`config.mk`:
```
export PLATFORM = asap7
export DESIGN_NAME = seg7_scan
export DESIGN_NICKNAME = d
export VERILOG_FILES = /design/src/rtl/seg7_scan.sv
export SDC_FILE = /design/constraint.sdc
export NUM_CORES = 1
export LEC_CHECK = 0
export BUFFER_PORTS_ARGS = -buffer_cell BUFx2_ASAP7_75t_R
export CORE_MARGIN = 1
export CORE_UTILIZATION = 50
export CORNER = WC
export CTS_CLUSTER_SIZE = 8
export DETAILED_ROUTE_END_ITERATION = 7
export PLACE_DENSITY = 0.74
export SYNTH_ARGS = -nofsm -noshare
export SYNTH_HDL_FRONTEND = slang
export SYNTH_SLANG_ARGS = --single-unit
```
`constraint.sdc`:
```
# times in ps, capacitances in fF
create_clock -name CLK -period 460 [get_ports CLK]
set_clock_uncertainty 15 [all_clocks]
set_input_delay 0 -clock CLK [delete_from_list [all_inputs] [get_ports CLK]]
set_output_delay 0 -clock CLK [all_outputs]
set_load 1 [all_outputs]
```
`src/rtl/seg7_scan.sv`:
```
// Four-digit multiplexed 7-segment scanner with per-frame input snapshot,
// anti-ghost blanking, leading-zero blanking and per-digit blink.
module seg7_scan #(
  parameter int SCAN_DIV     = 50000,
  parameter int BLANK_CYC    = 16,
  parameter int BLINK_FRAMES = 64
) (
  input  logic        CLK,
  input  logic        RST,
  input  logic [15:0] DIN,
  input  logic [3:0]  DP_IN,
  input  logic [3:0]  BLINK_EN,
  input  logic        LZB,
  output logic [3:0]  AN,
  output logic [6:0]  SEG,
  output logic        DP,
  output logic        FRAME
);

  localparam int PW = $clog2(SCAN_DIV);
  localparam logic [PW-1:0] P_LAST  = PW'(SCAN_DIV - 1);
  localparam logic [PW-1:0] P_BLANK = PW'(BLANK_CYC);
  localparam logic [7:0]    F_LAST  = 8'(BLINK_FRAMES - 1);

  logic [PW-1:0] p_q, p_d;
  logic [1:0]    i_q, i_d;
  logic [15:0]   din_s_q, din_s_d;
  logic [3:0]    dp_s_q, dp_s_d;
  logic [3:0]    blk_s_q, blk_s_d;
  logic [7:0]    fcnt_q, fcnt_d;
  logic          bp_q, bp_d;
  logic          frame_q, frame_d;
  logic [3:0]    an_q, an_d;
  logic [6:0]    seg_q, seg_d;
  logic          dp_q, dp_d;

  logic       wrap;
  logic       snap;
  logic [3:0] nib;
  logic       lz_sup;
  logic       en;

  function automatic logic [6:0] bcd7(input logic [3:0] n);
    unique case (n)
      4'd0:    bcd7 = 7'h40;
      4'd1:    bcd7 = 7'h79;
      4'd2:    bcd7 = 7'h24;
      4'd3:    bcd7 = 7'h30;
      4'd4:    bcd7 = 7'h19;
      4'd5:    bcd7 = 7'h12;
      4'd6:    bcd7 = 7'h02;
      4'd7:    bcd7 = 7'h78;
      4'd8:    bcd7 = 7'h00;
      4'd9:    bcd7 = 7'h10;
      default: bcd7 = 7'h3F;
    endcase
  endfunction

  always_comb begin
    wrap = (p_q == P_LAST);
    snap = wrap && (i_q == 2'd3);
    p_d  = wrap ? '0 : p_q + 1'b1;
    i_d  = wrap ? i_q + 2'd1 : i_q;

    din_s_d = snap ? DIN : din_s_q;
    dp_s_d  = snap ? DP_IN : dp_s_q;
    blk_s_d = snap ? BLINK_EN : blk_s_q;
    frame_d = snap;

    fcnt_d = fcnt_q;
    bp_d   = bp_q;
    if (snap) begin
      if (fcnt_q == F_LAST) begin
        fcnt_d = '0;
        bp_d   = ~bp_q;
      end else begin
        fcnt_d = fcnt_q + 8'd1;
      end
    end
  end

  always_comb begin
    nib = 4'd0;
    unique case (i_q)
      2'd0: nib = din_s_q[3:0];
      2'd1: nib = din_s_q[7:4];
      2'd2: nib = din_s_q[11:8];
      2'd3: nib = din_s_q[15:12];
    endcase

    // only the two leftmost digits may be blanked as leading zeros
    lz_sup = LZB && (din_s_q[15:12] == 4'd0) &&
             ((i_q == 2'd3) ||
              ((i_q == 2'd2) && (din_s_q[11:8] == 4'd0)));

    en = (p_q >= P_BLANK) && !lz_sup &&
         !(bp_q && blk_s_q[i_q]);

    an_d  = 4'hF;
    seg_d = 7'h7F;
    dp_d  = 1'b1;
    if (en) begin
      an_d[i_q] = 1'b0;
      seg_d     = bcd7(nib);
      dp_d      = ~dp_s_q[i_q];
    end
  end

  always_ff @(posedge CLK or posedge RST) begin
    if (RST) begin
      p_q     <= '0;
      i_q     <= '0;
      din_s_q <= '0;
      dp_s_q  <= '0;
      blk_s_q <= '0;
      fcnt_q  <= '0;
      bp_q    <= 1'b0;
      frame_q <= 1'b0;
      an_q    <= 4'hF;
      seg_q   <= 7'h7F;
      dp_q    <= 1'b1;
    end else begin
      p_q     <= p_d;
      i_q     <= i_d;
      din_s_q <= din_s_d;
      dp_s_q  <= dp_s_d;
      blk_s_q <= blk_s_d;
      fcnt_q  <= fcnt_d;
      bp_q    <= bp_d;
      frame_q <= frame_d;
      an_q    <= an_d;
      seg_q   <= seg_d;
      dp_q    <= dp_d;
    end
  end

  assign AN    = an_q;
  assign SEG   = seg_q;
  assign DP    = dp_q;
  assign FRAME = frame_q;

endmodule

```
`asap7_excerpts/config.mk`:
```
# Excerpt of asap7/config.mk
# A value set with ?= is a default, which the design's own settings replace.
export DONT_USE_CELLS          = *x1p*_ASAP7* *xp*_ASAP7*
export DONT_USE_CELLS          += SDF* ICG*
export MIN_ROUTING_LAYER       ?= M2
export MIN_CLK_ROUTING_LAYER   ?= M4
export MAX_ROUTING_LAYER       ?= M7
```
`asap7_excerpts/tech.lef`:
```
# Excerpt of asap7/lef/asap7_tech_1x_201209.lef
LAYER M1
  TYPE ROUTING ;
  DIRECTION VERTICAL ;
  PITCH 0.036 ;
  WIDTH 0.018 ;
END M1
LAYER M2
  TYPE ROUTING ;
  DIRECTION HORIZONTAL ;
  WIDTH 0.018 ;
  PITCH 0.045 0.036 ;
END M2
LAYER M3
  TYPE ROUTING ;
  DIRECTION VERTICAL ;
  PITCH 0.036 ;
  WIDTH 0.018 ;
END M3
LAYER M4
  TYPE ROUTING ;
  DIRECTION HORIZONTAL ;
  PITCH 0.048 ;
  WIDTH 0.024 ;
END M4
LAYER M5
  TYPE ROUTING ;
  DIRECTION VERTICAL ;
  PITCH 0.048 ;
  WIDTH 0.024 ;
END M5
LAYER M6
  TYPE ROUTING ;
  DIRECTION HORIZONTAL ;
  PITCH 0.064 ;
  WIDTH 0.032 ;
END M6
LAYER M7
  TYPE ROUTING ;
  DIRECTION VERTICAL ;
  PITCH 0.064 ;
  WIDTH 0.032 ;
  TYPE ROUTING ;
  DIRECTION VERTICAL ;
END M7
# Excerpt of asap7/lef/asap7sc7p5t_28_R_1x_220121a.lef
SITE asap7sc7p5t
  CLASS CORE ;
  SIZE 0.054 BY 0.270 ;
END asap7sc7p5t
```
`asap7_excerpts/setRC.tcl`:
```
# Excerpt of asap7/setRC.tcl
# kohm/um and fF/um, for estimates until the routed wires are extracted.
set_layer_rc -layer M2 -resistance 4.62311E-02 -capacitance 1.84542E-01
set_layer_rc -layer M3 -resistance 3.63251E-02 -capacitance 1.53955E-01
set_layer_rc -layer M4 -resistance 2.03083E-02 -capacitance 1.89434E-01
set_layer_rc -layer M5 -resistance 1.93005E-02 -capacitance 1.71593E-01
set_layer_rc -layer M6 -resistance 1.18619E-02 -capacitance 1.76146E-01
set_layer_rc -layer M7 -resistance 1.25311E-02 -capacitance 1.47030E-01
set_wire_rc -signal -resistance 3.23151E-02 -capacitance 1.73323E-01
set_wire_rc -clock -resistance 5.13971E-02 -capacitance 1.44549E-01
```
`asap7_excerpts/cells.lib`:
```
/* Parts of the Liberty data used for synthesis and timing (excerpt, values as in the source).
   Cells: for some kinds of gate, the type with the most total area after synthesis of the first
   run. It also covers part of the worst setup path after layout of the first run. Delay tables are
   given for some arcs of that path. Further tables are examples, with their first few index points
   only. Units and nominal conditions, the same in each file, are given once. Everything else is
   left out. */
/* asap7/lib/NLDM/asap7sc7p5t_INVBUF_RVT_SS_nldm_220122.lib.gz */
library (asap7sc7p5t_INVBUF_RVT_SS_nldm_211120) {
  delay_model : table_lookup;
  capacitive_load_unit (1,ff);
  leakage_power_unit : "1pW";
  time_unit : "1ps";
  voltage_unit : "1V";
  nom_temperature : 100;
  nom_voltage : 0.63;
  operating_conditions (PVT_0P63V_100C) {
    process : 1;
    temperature : 100;
    voltage : 0.63;
  }
  cell (INVx1_ASAP7_75t_R) {
    area : 0.04374;
    leakage_power () {
      value : 707.158;
    }
    pin (Y) {
      direction : output;
      function : "!A";
      max_capacitance : 46.08;
    }
    pin (A) {
      direction : input;
      capacitance : 0.578766;
    }
  }
}
/* asap7/lib/NLDM/asap7sc7p5t_OA_RVT_SS_nldm_211120.lib.gz */
library (asap7sc7p5t_OA_RVT_SS_nldm_211120) {
  cell (OA21x2_ASAP7_75t_R) {
    area : 0.10206;
    leakage_power () {
      value : 2495.68;
    }
    pin (Y) {
      direction : output;
      function : "(A1 * B) + (A2 * B)";
      max_capacitance : 92.16;
    }
    pin (A1) {
      direction : input;
      capacitance : 0.513005;
    }
    pin (A2) {
      direction : input;
      capacitance : 0.542924;
    }
    pin (B) {
      direction : input;
      capacitance : 0.531608;
    }
  }
}
/* asap7/lib/NLDM/asap7sc7p5t_SEQ_RVT_SS_nldm_220123.lib */
library (asap7sc7p5t_SEQ_RVT_SS_nldm_220123) {
  lu_table_template (delay_template_7x7) {
    variable_1 : input_net_transition;
    variable_2 : total_output_net_capacitance;
  }
  power_lut_template (passive_power_template_7x1) {
    variable_1 : input_transition_time;
  }
  cell (DFFASRHQNx1_ASAP7_75t_R) {
    area : 0.37908;
    leakage_power () {
      value : 4004.39;
    }
    pin (QN) {
      direction : output;
      function : "IQN";
      max_capacitance : 46.08;
      timing () {
        related_pin : "CLK";
        timing_sense : non_unate;
        timing_type : rising_edge;
        cell_rise (delay_template_7x7) {
          index_1 ("5, 10, 20, 40, 80, 160, 320");
          index_2 ("0.72, 1.44, 2.88, 5.76, 11.52, 23.04, 46.08");
          values ( \
            "75.4111, 83.5419, 97.0244, 119.339, 158.132, 232.379, 380.235", \
            "77.2531, 85.3986, 98.8772, 121.191, 159.987, 234.236, 382.081", \
            "80.9714, 89.1247, 102.605, 124.919, 163.711, 237.961, 385.814", \
            "87.9139, 96.0466, 109.524, 131.846, 170.7, 245.036, 392.446", \
            "98.813, 106.946, 120.426, 142.748, 181.592, 255.913, 403.476", \
            "114.235, 122.371, 135.837, 158.144, 196.988, 271.286, 418.959", \
            "135.732, 143.872, 157.338, 179.663, 218.5, 292.651, 440.443" \
          );
        }
      }
    }
    pin (CLK) {
      direction : input;
      capacitance : 0.433982;
      internal_power () {
        when : "(!D * !RESETN * !SETN * !QN)";
        rise_power (passive_power_template_7x1) {
          index_1 ("5, 10, 20");
          values ( \
            "0.212268, 0.210696, 0.208206" \
          );
        }
      }
    }
    pin (D) {
      direction : input;
      capacitance : 0.527811;
    }
    pin (RESETN) {
      direction : input;
      capacitance : 0.704025;
    }
    pin (SETN) {
      direction : input;
      capacitance : 1.02641;
    }
    ff (IQN,IQNN) {
      clear : "!SETN";
      clocked_on : "CLK";
      next_state : "!D";
      preset : "!RESETN";
    }
  }
}
/* asap7/lib/NLDM/asap7sc7p5t_SIMPLE_RVT_SS_nldm_211120.lib.gz */
library (asap7sc7p5t_SIMPLE_RVT_SS_nldm_211120) {
  lu_table_template (delay_template_7x7_x1) {
    variable_1 : input_net_transition;
    variable_2 : total_output_net_capacitance;
  }
  cell (NAND2x1_ASAP7_75t_R) {
    area : 0.08748;
    leakage_power () {
      value : 1019.9;
    }
    pin (Y) {
      direction : output;
      function : "(!A) + (!B)";
      max_capacitance : 46.08;
      timing () {
        related_pin : "B";
        timing_sense : negative_unate;
        timing_type : combinational;
        cell_rise (delay_template_7x7_x1) {
          index_1 ("5, 10, 20, 40, 80, 160, 320");
          index_2 ("0.72, 1.44, 2.88, 5.76, 11.52, 23.04, 46.08");
          values ( \
            "12.3744, 17.2705, 26.6898, 45.2205, 82.0822, 155.694, 302.851", \
            "13.9611, 18.9133, 28.3629, 46.9443, 83.8282, 157.491, 304.64", \
            "17.548, 22.3197, 31.8669, 50.5575, 87.4359, 161.049, 308.168", \
            "23.1055, 29.3877, 39.2225, 57.8283, 94.6082, 168.332, 315.63", \
            "30.7731, 39.3122, 52.6255, 72.7843, 109.539, 182.741, 330.503", \
            "41.2719, 53.0757, 71.5333, 99.1841, 140.36, 213.306, 360.3", \
            "56.4957, 71.9807, 96.7436, 134.789, 192.036, 275.345, 422.132" \
          );
        }
      }
    }
    pin (A) {
      direction : input;
      capacitance : 0.924899;
    }
    pin (B) {
      direction : input;
      capacitance : 0.924444;
    }
  }
  cell (OR5x1_ASAP7_75t_R) {
    area : 0.11664;
    pin (Y) {
      direction : output;
      function : "(A) + (B) + (C) + (D) + (E)";
      max_capacitance : 46.08;
      timing () {
        related_pin : "D";
        timing_sense : positive_unate;
        timing_type : combinational;
        cell_fall (delay_template_7x7_x1) {
          index_1 ("5, 10, 20, 40, 80, 160, 320");
          index_2 ("0.72, 1.44, 2.88, 5.76, 11.52, 23.04, 46.08");
          values ( \
            "69.546, 76.6316, 87.8139, 105.88, 136.812, 193.92, 305.612", \
            "70.6704, 77.7571, 88.9359, 107.023, 137.926, 195.044, 306.767", \
            "72.6214, 79.7066, 90.896, 108.955, 139.894, 196.992, 308.696", \
            "75.9131, 82.9926, 94.1743, 112.245, 143.154, 200.287, 311.997", \
            "81.584, 88.6694, 99.8168, 117.873, 148.839, 205.947, 317.661", \
            "89.0666, 96.4455, 108.16, 126.682, 158.154, 215.469, 327.197", \
            "99.0578, 106.962, 119.133, 138.457, 170.528, 228.652, 341.015" \
          );
        }
      }
    }
    pin (A) {
      direction : input;
      capacitance : 0.483058;
    }
    pin (B) {
      direction : input;
      capacitance : 0.434739;
    }
    pin (C) {
      direction : input;
      capacitance : 0.433194;
    }
    pin (D) {
      direction : input;
      capacitance : 0.434474;
    }
    pin (E) {
      direction : input;
      capacitance : 0.47167;
    }
  }
  cell (XOR2x2_ASAP7_75t_R) {
    area : 0.16038;
    leakage_power () {
      value : 3291.53;
    }
    pin (Y) {
      direction : output;
      function : "(A * !B) + (!A * B)";
      max_capacitance : 92.16;
    }
    pin (A) {
      direction : input;
      capacitance : 0.847255;
    }
    pin (B) {
      direction : input;
      capacitance : 0.901156;
    }
  }
}
```
-- Use of the excerpt's cells after synthesis of the first run
- cells by type (cell type ; count ; total area (um^2)):
    DFFASRHQNx1 ; 64 ; 24.261
    NAND2x1 ; 38 ; 3.324
    OA21x2 ; 26 ; 2.654
    XOR2x2 ; 13 ; 2.085
    INVx1 ; 31 ; 1.356
    OR5x1 ; 6 ; 0.700
    types not in the excerpt (21) ; 117 ; 12.218
    all cells ; 295 ; 46.598

-- Worst setup path after layout of the first run, arc by arc
With extracted wires. A load is pins plus wire; the timer also models wire resistance, so a delay can differ from the table's value at that load.
- path type: flip-flop to flip-flop
- launch clock arrival: 95.1 ps
- arcs (cell type ; arc ; transitions ; input wire delay (ps) ; slew at the input (ps) ; load (fF) ; arc delay (ps)):
    DFFASRHQNx1 ; CLK to QN ; rise to rise ; 0.0 ; 54.7 ; 1.44 ; 99.9
    AND4x1 ; D to Y ; rise to rise ; 0.1 ; 41.2 ; 1.72 ; 58.5
    NAND2x1 ; A to Y ; rise to fall ; 0.2 ; 37.1 ; 2.09 ; 24.9
    OR5x1 ; D to Y ; fall to fall ; 0.3 ; 29.3 ; 4.08 ; 99.6
    BUFx10 ; A to Y ; fall to fall ; 0.7 ; 63.7 ; 31.97 ; 66.2
    NAND2x1 ; B to Y ; fall to rise ; 10.3 ; 57.8 ; 0.72 ; 26.5
    OA21x2 ; B to Y ; rise to rise ; 0.1 ; 30.8 ; 0.61 ; 34.6
- arrival: 517.0 ps
- required time: 512.2 ps
- slack: -4.9 ps

==> results of run 1 <==
[registers in the layout, summed over array words and instances, names as in the netlist]
name / cells
SEG: 7
blk_s_q: 4
p_q: 16
FRAME: 1
i_q: 2
AN: 4
DP: 1
din_s_q: 16
bp_q: 1
fcnt_q: 8
dp_s_q: 4
[per-layer routing]
layer	track usage	wire [um]
M5	0.0306	34
M4	0.0278	103
M2	0.193	331
M6	0	0
M7	0	0
M3	0.182	464
[power by group through the flow]
| stage | Combinational, W | Sequential, W | Clock [W] |
|---|---|---|---|
| after floorplan | 0.00000534 | 0.0000768 | 0 |
| after global placement | 0.00000901 | 0.0000767 | 0 |
| after detailed placement | 0.00000902 | 0.0000767 | 0 |
| after CTS | 0.0000200 | 0.0000741 | 0.0000769 |
| after global routing | 0.0000221 | 0.0000741 | 0.0000816 |
| final | 0.0000209 | 0.0000741 | 0.0000763 |
[how the worst max path moves through the flow]
stage	endpoint	slack, ps	cells after the start
2_1_floorplan	fcnt_q[3]$_DFFE_PP0P_	-37	6
3_3_place_gp	fcnt_q[0]$_DFFE_PP0P_	-14	4
3_5_place_dp	din_s_q[7]$_DFFE_PP0P_	-20	5
4_1_cts	fcnt_q[4]$_DFFE_PP0P_	0.4	5
5_1_grt	din_s_q[6]$_DFFE_PP0P_	-13	6
6_report	din_s_q[3]$_DFFE_PP0P_	-5	6
[cell usage in the layout (no fill, tap or decap), types with 9 or more instances in the layout]
cell type    netlist  final
NAND2x1           38     36
OA211x2            9      9
AO21x1            10     10
OR4x1              9      9
TIEHIx1            1     64
OR3x1             13     13
AND2x2            11     11
XOR2x2            13     13
BUFx3              5      9
OA21x2            26     26
DFFASRHQNx1       64     64
INVx1             31     29
BUFx2              7    177
[final cells by class]
type	instances	share of cell area
Clock buffer	10	0.0127
Clock inverter	6	0.00802
Inverter	31	0.0214
Multi-Input combinational cell	188	0.309
Sequential cell	64	0.371
Tap cell	70	0.0312
Tie cell	64	0.0428
Timing Repair Buffer	179	0.204
[critical path: cells and delay by family, from the launching register on]
kind	cells	cell delay, ps
simple gates	4	209
flops	1	100
buf+inv	1	66
compound gates	1	35
[cell families after synthesis]
group,Yosys count
buf+inv,43
other cells,1
flops,64
simple gates,106
compound gates,64
xor+xnor,17
[per-stage QoR]
| step | instance area (um2) | hold WS, ps | TNS, ps | setup WS [ps] |
|---|---|---|---|---|
| after floorplan | 49.5 | -0.153 | -560 | -36.8 |
| after global placement | 55.8 | 23.0 | -271 | -13.6 |
| after detailed placement | 55.8 | 23.4 | -408 | -19.9 |
| after CTS | 64.9 | 14.3 | 0 | 0.372 |
| after global routing | 65.5 | 7.49 | -207 | -13.4 |
| final | 65.5 | 16.3 | -27.2 | -4.87 |
[what timing repair did]
action,4_1_cts,5_1_grt
pin swaps,5,9
gates resized for setup,4,5
gates cloned,1,0
hold endpoints to repair,54,0
setup endpoints to repair,30,36
setup buffers,1,6
hold buffers,101,0
==> metrics.cfg, run 1 <==
[power_and_ir_drop]
cellPowerDensity_nw_per_um2 = 2620
seqPwrFrac = 0.432
power.total_w = 0.000171
switchingPower_w = 0.0000589
p_leak_nw = 780
switching_share = 0.344
p_int_w = 0.000112
ir_drop_uv = 1670
p_comb_frac = 0.122
clockPowerShare = 0.446

[placement]
place_inst = 487
place_congestion = 0.536
portBuffers = 39
dp_hpwl_um = 583

[route]
drt_iter0_drc = 87
ant_nets = 0
firstDrtPassIters = 4
post_drt_wl_per_cell_um = 1.53
avgViaCountPerCell = 5.98
drc = 0
drt_wl_total_um = 934
vias = 3660

[timing]
period_needed_ps = 465
setup_viol = 9
maxClockFrequency_ghz = 2.15
slew_headroom = 0.397
post-route-period-util = 1.01
worst_slack_ps = -4.87
hold_viol_final = 0
rsz0062_at_grt = true
final_max_slew_viol_count = 0
worst_pin_slew_ps = 193

[synth]
synth-xor-area-share = 0.0585
synth_comb_area_leader = simple AND/OR/NAND/NOR gates
synth_warnings = 1
syn_area_um2 = 46.6
synth-compound-area-share = 0.160
async_flop_share = 1.00
synth-seq-cells = 64
syn-instance-count = 295
synth_top_flop_cell = DFFASRHQNx1
synth.distinct_cells = 27
seq_area_frac_synth = 0.521
synthAdderAreaFrac = 0
yosys.cell_count.top_type = DFFASRHQNx1
synth.top_cell.area_share = 0.521
postSynthAreaPerCell_um2 = 0.158
yosys.area.top_type = DFFASRHQNx1
synth_area_leaders = DFFASRHQNx1 52%, NAND2x1 7.1%, OA21x2 5.7%, XOR2x2 4.5%, INVx1 2.9%
synth-simple-area-share = 0.210
synthTopCellsByCount = 64 x DFFASRHQNx1, 38 x NAND2x1, 31 x INVx1, 26 x OA21x2

[finish]
nNetsFinal = 564
postLayoutCoreUtil = 0.721
multi_input_comb_area_um2 = 20.2
instances_no_fill = 612
n_antenna_cell = 0
drive_above_1_share = 0.502
syn2layout_area_growth_pct = 40.5
register_area_um2 = 24.3
nFillCells = 419

[critical_path]
start_kind = register
path_max_fanout = 36
cp_data_arrival_time_ps = 517
r2r_cells = 6
max_stage_delay_ps = 100
reg2reg_from = p_q[7]$_DFF_PP0_
path_class = register to register
critPathLaunch = p_q[7]$_DFF_PP0_
cp_slowest_cell = DFFASRHQNx1
required_ps = 512
path_cells = AND4x1 -> NAND2x1 -> OR5x1 -> BUFx10 -> NAND2x1 -> OA21x2
regToRegEndpoint = din_s_q[3]$_DFFE_PP0P_
end_kind = register
reg2reg_slack_ps = -5
crit_top_cell = NAND2x1

[global_routing]
grtUsageTotal = 0.0885
grt_pass1_vias = 3468
grt-ovfl-total = 0
grt_max_degree = 40
grt_pass1_wl_mm = 1.56

[clocking]
htree_levels = 3
cts.sinks = 64
cts_root_buf = BUFx2
cts_inserted_buffers = 9
cts_tree = done
clk_latency_ps = 97
path_clk_slew_ps = 58
clockBufferDepth = 2

[hold_path]
hp-start = DIN[5]
hold_path_depth = 6
hold_end = din_s_q[5]$_DFFE_PP0P_
hold_path_class = input port to register

[floorplanning]
num_rows = 35
dieWidth_um = 11.7
ios = 40
start_util = 0.513
dieArea_um2 = 136
design.core.area_um2 = 90.8
fp.dieH_um = 11.7

[status]
status = finished with violations
violations = setup timing

[flow_run]
cap_violations = 0

(Power assumes the default switching activity.)
==> run 2, diff against run 1 <==
--- a/config.mk
+++ b/config.mk
@@ -11,7 +11,7 @@
 export CORNER = WC
 export CTS_CLUSTER_SIZE = 8
 export DETAILED_ROUTE_END_ITERATION = 7
-export PLACE_DENSITY = 0.74
+export PLACE_DENSITY = 0.76
 export SYNTH_ARGS = -nofsm -noshare
 export SYNTH_HDL_FRONTEND = slang
 export SYNTH_SLANG_ARGS = --single-unit
==> metrics.cfg, run 2 (synthesis gave the netlist of run 1 again) <==
[status]
status = finished with violations
violations = setup timing

[route]
dr_wl_m3_um = 534  ; +15%
drt_wl_total_mm = 1.00  ; +7.1%
firstDrtPassIters = 4  ; unchanged
avgViaCountPerCell = 5.94  ; -0.61%
drt_iter0_drc = 66  ; -24%
post_drt_wl_per_cell_um = 1.60  ; +5.0%
wl_m2_um = 347  ; +4.8%
ant_nets = 0  ; unchanged
drc = 0  ; unchanged
vias = 3709  ; +1.3%
wl_m4_um = 81  ; -21%

[floorplanning]
fp.dieH_um = 11.7  ; unchanged
num_rows = 35  ; unchanged
dieWidth_um = 11.7  ; unchanged
dieArea_um2 = 136  ; unchanged
ios = 40  ; unchanged
start_util = 0.513  ; unchanged
design.core.area_um2 = 90.8  ; unchanged

[clocking]
cts_inserted_buffers = 9  ; unchanged
path_clk_slew_ps = 53  ; -5 ps
cts_root_buf = BUFx2
cts.sinks = 64  ; unchanged
clk_latency_ps = 95  ; -2 ps
cts_tree = done
clockBufferDepth = 2  ; unchanged
htree_levels = 3  ; unchanged

[timing]
setup_viol = 5  ; -4
worst_pin_slew_ps = 236  ; +43.0 ps
rsz0062_at_grt = true
worst_slack_ps = -8.39  ; -3.52 ps
hold_viol_final = 0  ; unchanged
maxClockFrequency_ghz = 2.13  ; -0.75%
timing.hold.ws_ps = 13.2  ; -3.00 ps
post-route-period-util = 1.02  ; +0.00766
slew_headroom = 0.262  ; -0.134
final_max_slew_viol_count = 0  ; unchanged
period_needed_ps = 468  ; +3.52 ps

[placement]
place_congestion = 0.550  ; +2.6%
place_inst = 491  ; +0.82%
dp_hpwl_um = 584  ; +0.19%
portBuffers = 39  ; unchanged
dp_slack_ps = -16.7  ; +3.18 ps

[finish]
postLayoutCoreUtil = 0.735  ; +0.0138
drive_above_1_share = 0.514  ; +0.0126
syn2layout_area_growth_pct = 43.2
nNetsFinal = 576  ; +2.1%
reg.largest.list = din_s_q (16), p_q (16), fcnt_q (8)
instances_no_fill = 624  ; +2.0%
final_cell_mix = 186 x BUFx2, 64 x DFFASRHQNx1, 64 x TIEHIx1
n_antenna_cell = 0  ; unchanged
layout_commonest_cell = BUFx2

[critical_path]
end_kind = register
path_max_fanout = 5  ; -86%
critPathLaunch = p_q[14]$_DFF_PP0_
required_ps = 520  ; +8 ps
start_kind = register
r2r_cells = 5  ; -1
path_class = register to register
reg2reg_from = p_q[14]$_DFF_PP0_
cp_data_arrival_time_ps = 529  ; +12 ps
reg2reg_slack_ps = -8  ; -4 ps
critPathCapture = fcnt_q[7]$_DFFE_PP0P_
regToRegEndpoint = fcnt_q[7]$_DFFE_PP0P_

[flow_run]
cap_violations = 0  ; unchanged

[power_and_ir_drop]
cellPowerDensity_nw_per_um2 = 2780  ; +6.2%
p_int_w = 0.000128  ; +15%
p_leak_nw = 807  ; +3.5%
switchingPower_w = 0.0000561  ; -4.8%
seqPwrFrac = 0.400  ; -0.032
switching_share = 0.302  ; -0.0411
p_comb_frac = 0.115  ; -0.007
clockPowerShare = 0.485  ; +0.039
power.total_w = 0.000185  ; +8.2%
ir_drop_uv = 1180  ; -29%

[global_routing]
grtUsageTotal = 0.0944  ; +0.00585
grt_pass1_wl_mm = 1.66  ; +6.2%
grt-ovfl-total = 0  ; unchanged
grt_pass1_vias = 3604  ; +3.9%
grt_max_degree = 37  ; -7.5%

[hold_path]
hold_path_class = input port to async pin

run 2: cell types whose count changed in the layout (fill, tap and decap cells not counted):
| cell | previous run | this run |
|---|---|---|
| BUFx2 | 177 | 186 |
| OR5x2 | 0 | 1 |
| OR5x1 | 7 | 6 |
| BUFx8 | 1 | 2 |
| NAND2x2 | 2 | 1 |
| NAND2x1 | 36 | 37 |
| INVx5 | 2 | 0 |
| BUFx3 | 9 | 11 |
| INVx3 | 3 | 2 |
| BUFx10 | 1 | 3 |
| OR3x1 | 13 | 12 |
| OR3x2 | 0 | 1 |
| BUFx6f | 1 | 2 |
run 2: how the worst min path moves through the flow:
stage / cells after the start / slack [ps] / end / start
finish: 6 / 13 / AN[1]$_DFF_PP1_ / RST
detailed placement: 2 / 25 / din_s_q[15]$_DFFE_PP0P_ / DIN[15]
global route: 6 / 11 / AN[1]$_DFF_PP1_ / RST
global placement: 2 / 25 / din_s_q[9]$_DFFE_PP0P_ / DIN[9]
CTS: 6 / 9 / SEG[0]$_DFF_PP1_ / LZB
floorplan: 1 / -0.2 / blk_s_q[0]$_DFFE_PP0P_ / BLINK_EN[0]
run 2: layout make-up:
class | count | area [um2]
repair buffers | 191 | 14.4
inverters | 31 | 1.40
clock inverters | 3 | 0.248
well taps | 70 | 2.04
flip-flops and latches | 64 | 24.3
fillers | 443 | 24.1
multi-input cells | 188 | 20.2
tie cells | 64 | 2.80
clock buffers | 13 | 1.41
run 2: critical path, stage by stage, from the launching register on:
cell         delay (ps)
DFFASRHQNx1         105
OR5x1                83
OR5x2               102
BUFx3                40
OR4x1                58
XNOR2x2              46
run 2: power groups by stage:
stage	sequential [W]	clock (W)	combinational (W)
5_1_grt	0.0000741	0.0000955	0.0000225
4_1_cts	0.0000741	0.0000905	0.0000201
3_5_place_dp	0.0000767	0	0.00000906
6_report	0.0000741	0.0000900	0.0000213
3_3_place_gp	0.0000767	0	0.00000901
2_1_floorplan	0.0000768	0	0.00000534
run 2: repair_timing:
action,in CTS,in global routing
cloned,2,0
pin swaps,7,10
hold buffers,101,1
setup endpoints to repair,31,33
resized for setup,5,11
setup buffers,4,9
hold endpoints to repair,72,5
run 2: stage by stage:
stage | instance area, um2 | TNS, ps
floorplan | 49.5 | -560
global placement | 56.1 | -139
detailed placement | 56.1 | -330
CTS | 65.8 | -51.5
global route | 66.7 | -202
finish | 66.7 | -17.3
run 2: routing by layer:
metal | vias up | track usage | part of all wire
M1 | 1444 | - | -
M2 | 2026 | 0.202 | 0.35
M3 | 207 | 0.203 | 0.53
M4 | 32 | 0.0207 | 0.081
M5 | 0 | 0.0340 | 0.035
M6 | 0 | 0 | 0
M7 | - | 0 | 0
==> run 3, diff against run 2 <==
--- a/config.mk
+++ b/config.mk
@@ -7,11 +7,11 @@
 export LEC_CHECK = 0
 export BUFFER_PORTS_ARGS = -buffer_cell BUFx2_ASAP7_75t_R
 export CORE_MARGIN = 1
-export CORE_UTILIZATION = 50
+export CORE_UTILIZATION = 40
 export CORNER = WC
 export CTS_CLUSTER_SIZE = 8
 export DETAILED_ROUTE_END_ITERATION = 7
-export PLACE_DENSITY = 0.76
+export PLACE_DENSITY = 0.64
 export SYNTH_ARGS = -nofsm -noshare
 export SYNTH_HDL_FRONTEND = slang
 export SYNTH_SLANG_ARGS = --single-unit
==> metrics.cfg, run 3 (synthesis gave the netlist of run 1 again) <==
[clocking]
htree_levels = 3  ; unchanged
cts_root_buf = BUFx4
cts_inserted_buffers = 9  ; unchanged
path_clk_slew_ps = 30  ; -23 ps
cts_tree = done
cts.sinks = 64  ; unchanged
clockBufferDepth = 2  ; unchanged
clk_latency_ps = 89  ; -6 ps

[route]
avgViaCountPerCell = 5.80  ; -2.5%
dr_wl_m3_um = 406  ; -24%
post_drt_wl_per_cell_um = 1.44  ; -10%
drt_iter0_drc = 52  ; -21%
ant_nets = 0  ; unchanged
wl_m4_um = 76  ; -6.2%
vias = 3431  ; -7.5%
drc = 0  ; unchanged
wl_m2_um = 341  ; -1.7%
firstDrtPassIters = 3  ; -1
drt_wl_total_um = 852  ; -15%

[floorplanning]
dieArea_um2 = 164  ; +21%
start_util = 0.412  ; -0.101
num_rows = 39  ; +11%
fp.dieH_um = 12.8  ; +9.8%
design.core.area_um2 = 113  ; +25%
ios = 40  ; unchanged
dieWidth_um = 12.8  ; +9.8%

[placement]
place_congestion = 0.550  ; about the same
portBuffers = 39  ; unchanged
dp_hpwl_um = 577  ; -1.2%

[power_and_ir_drop]
cellPowerDensity_nw_per_um2 = 2790  ; +0.35%
p_leak_nw = 768  ; -4.8%
switching_share = 0.276  ; -0.0262
clockPowerShare = 0.482  ; -0.003
switchingPower_w = 0.0000494  ; -12%
seqPwrFrac = 0.417  ; +0.017
p_int_w = 0.000129  ; +0.19%
p_comb_frac = 0.101  ; -0.014
ir_drop_uv = 1470  ; +25%

[critical_path]
critical_path_buf_inv_count = 1  ; unchanged
cp_slowest_cell = DFFASRHQNx1
reg2reg_from = p_q[14]$_DFF_PP0_
end_kind = register
start_kind = register
regToRegEndpoint = fcnt_q[2]$_DFFE_PP0P_
required_ps = 509  ; -11 ps
max_stage_delay_ps = 99  ; -6 ps
path_cells = OR5x1 -> OR5x1 -> BUFx3 -> OR3x1 -> XOR2x2
path_max_fanout = 6  ; +1
cp_data_arrival_time_ps = 515  ; -14 ps
r2r_cells = 5  ; unchanged
cp_top_family = simple AND/OR/NAND/NOR gates
crit_top_cell = OR5x1
reg2reg_slack_ps = -6  ; +2 ps
path_class = register to register

[status]
violations = hold timing, setup timing
status = finished with violations

[global_routing]
grtUsageTotal = 0.0680  ; -0.0263
grt_max_degree = 52  ; +41%
grt-ovfl-total = 0  ; unchanged
grt_pass1_wl_mm = 1.45  ; -13%
grt_pass1_vias = 3237  ; -10%

[timing]
setup_viol = 9  ; +4
final_max_slew_viol_count = 0  ; unchanged
hold_viol_final = 2  ; +2
maxClockFrequency_ghz = 2.15  ; +0.54%
worst_pin_slew_ps = 266  ; +30.0 ps
period_needed_ps = 466  ; -2.50 ps
slew_headroom = 0.169  ; -0.0936
rsz0062_at_grt = true
tns_ps = -19.4  ; -2.06 ps
post-route-period-util = 1.01  ; -0.00543
worst_slack_ps = -5.89  ; +2.50 ps
timing.hold.ws_ps = -0.928  ; -14.2 ps

[finish]
drive_above_1_share = 0.475  ; -0.0397
n_antenna_cell = 0  ; unchanged
nNetsFinal = 538  ; -6.6%
layout_commonest_cell = BUFx2
final_cell_mix = 146 x BUFx2, 64 x DFFASRHQNx1, 64 x TIEHIx1
nFillCells = 559  ; +26%
syn2layout_area_growth_pct = 37.7
reg.largest.list = din_s_q (16), p_q (16), fcnt_q (8)

[flow_run]
cap_violations = 0  ; unchanged

[hold_path]
hold_path_class = input port to async pin

run 3: cell count changes in the layout (fill, tap and decap cells not counted):
cell	delta
OR3x1	+1
OR5x2	-1
BUFx12f	+1
BUFx6f	+2
INVx4	-2
BUFx2	-40
BUFx10	-2
INVx3	-1
BUFx4	+9
BUFx3	-6
OR3x2	-1
run 3: per-layer routing:
layer | vias to the layer above | share of wire | global-route usage
M1 | 1362 | - | -
M2 | 1900 | 0.40 | 0.158
M3 | 147 | 0.48 | 0.128
M4 | 22 | 0.089 | 0.0209
M5 | 0 | 0.032 | 0.0303
M6 | 0 | 0 | 0
M7 | - | 0 | 0
run 3: power by group through the flow:
stage           Clock, W  Sequential, W  Combinational [W]
6_report       0.0000862      0.0000746          0.0000181
5_1_grt        0.0000920      0.0000745          0.0000193
4_1_cts        0.0000875      0.0000746          0.0000171
3_5_place_dp           0      0.0000767         0.00000912
3_3_place_gp           0      0.0000767         0.00000907
2_1_floorplan          0      0.0000768         0.00000534
run 3: per-stage QoR:
stage	instance area [um2]	power (W)	setup WS, ps	util	instances
global route	64.2	0.000186	-17.6	0.567	592
floorplan	49.5	0.0000821	-36.8	-	358
global placement	56.3	0.0000858	-2.02	0.498	495
CTS	63.3	0.000179	-4.45	0.559	584
detailed placement	56.3	0.0000858	-11.6	0.498	495
finish	64.2	0.000179	-5.89	0.567	592
run 3: timing repair:
action                     in CTS  in global routing
hold buffers                   74                  5
hold endpoints to repair       74                  5
setup endpoints to repair      29                 43
resized for setup               0                  7
setup buffers                   1                  3
pin swaps                       4                  6
run 3: worst register-to-register path, stage by stage, from the launching register on:
cell and delay (ps):
DFFASRHQNx1 99, OR5x1 82, OR5x1 94, BUFx3 49, OR3x1 51, XOR2x2 52
run 3: worst max-delay path by stage:
| stage | start | end | slack [ps] | cells past startpoint |
|---|---|---|---|---|
| 4_1_cts | p_q[14]$_DFF_PP0_ | fcnt_q[7]$_DFFE_PP0P_ | -4 | 5 |
| 5_1_grt | p_q[12]$_DFF_PP0_ | fcnt_q[2]$_DFFE_PP0P_ | -18 | 6 |
| 2_1_floorplan | p_q[0]$_DFF_PP0_ | fcnt_q[3]$_DFFE_PP0P_ | -37 | 6 |
| 6_report | p_q[14]$_DFF_PP0_ | fcnt_q[2]$_DFFE_PP0P_ | -6 | 5 |
| 3_3_place_gp | p_q[14]$_DFF_PP0_ | fcnt_q[2]$_DFFE_PP0P_ | -2 | 5 |
| 3_5_place_dp | p_q[14]$_DFF_PP0_ | fcnt_q[2]$_DFFE_PP0P_ | -12 | 5 |
run 3: layout make-up:
cell class | instances | area (um2) | area share
flip-flops and latches | 64 | 24.3 | 0.378
well taps | 78 | 2.27 | 0.0354
inverters | 31 | 1.40 | 0.0218
clock buffers | 14 | 1.52 | 0.0236
multi-input cells | 187 | 20.0 | 0.312
repair buffers | 154 | 11.9 | 0.185
tie cells | 64 | 2.80 | 0.0436
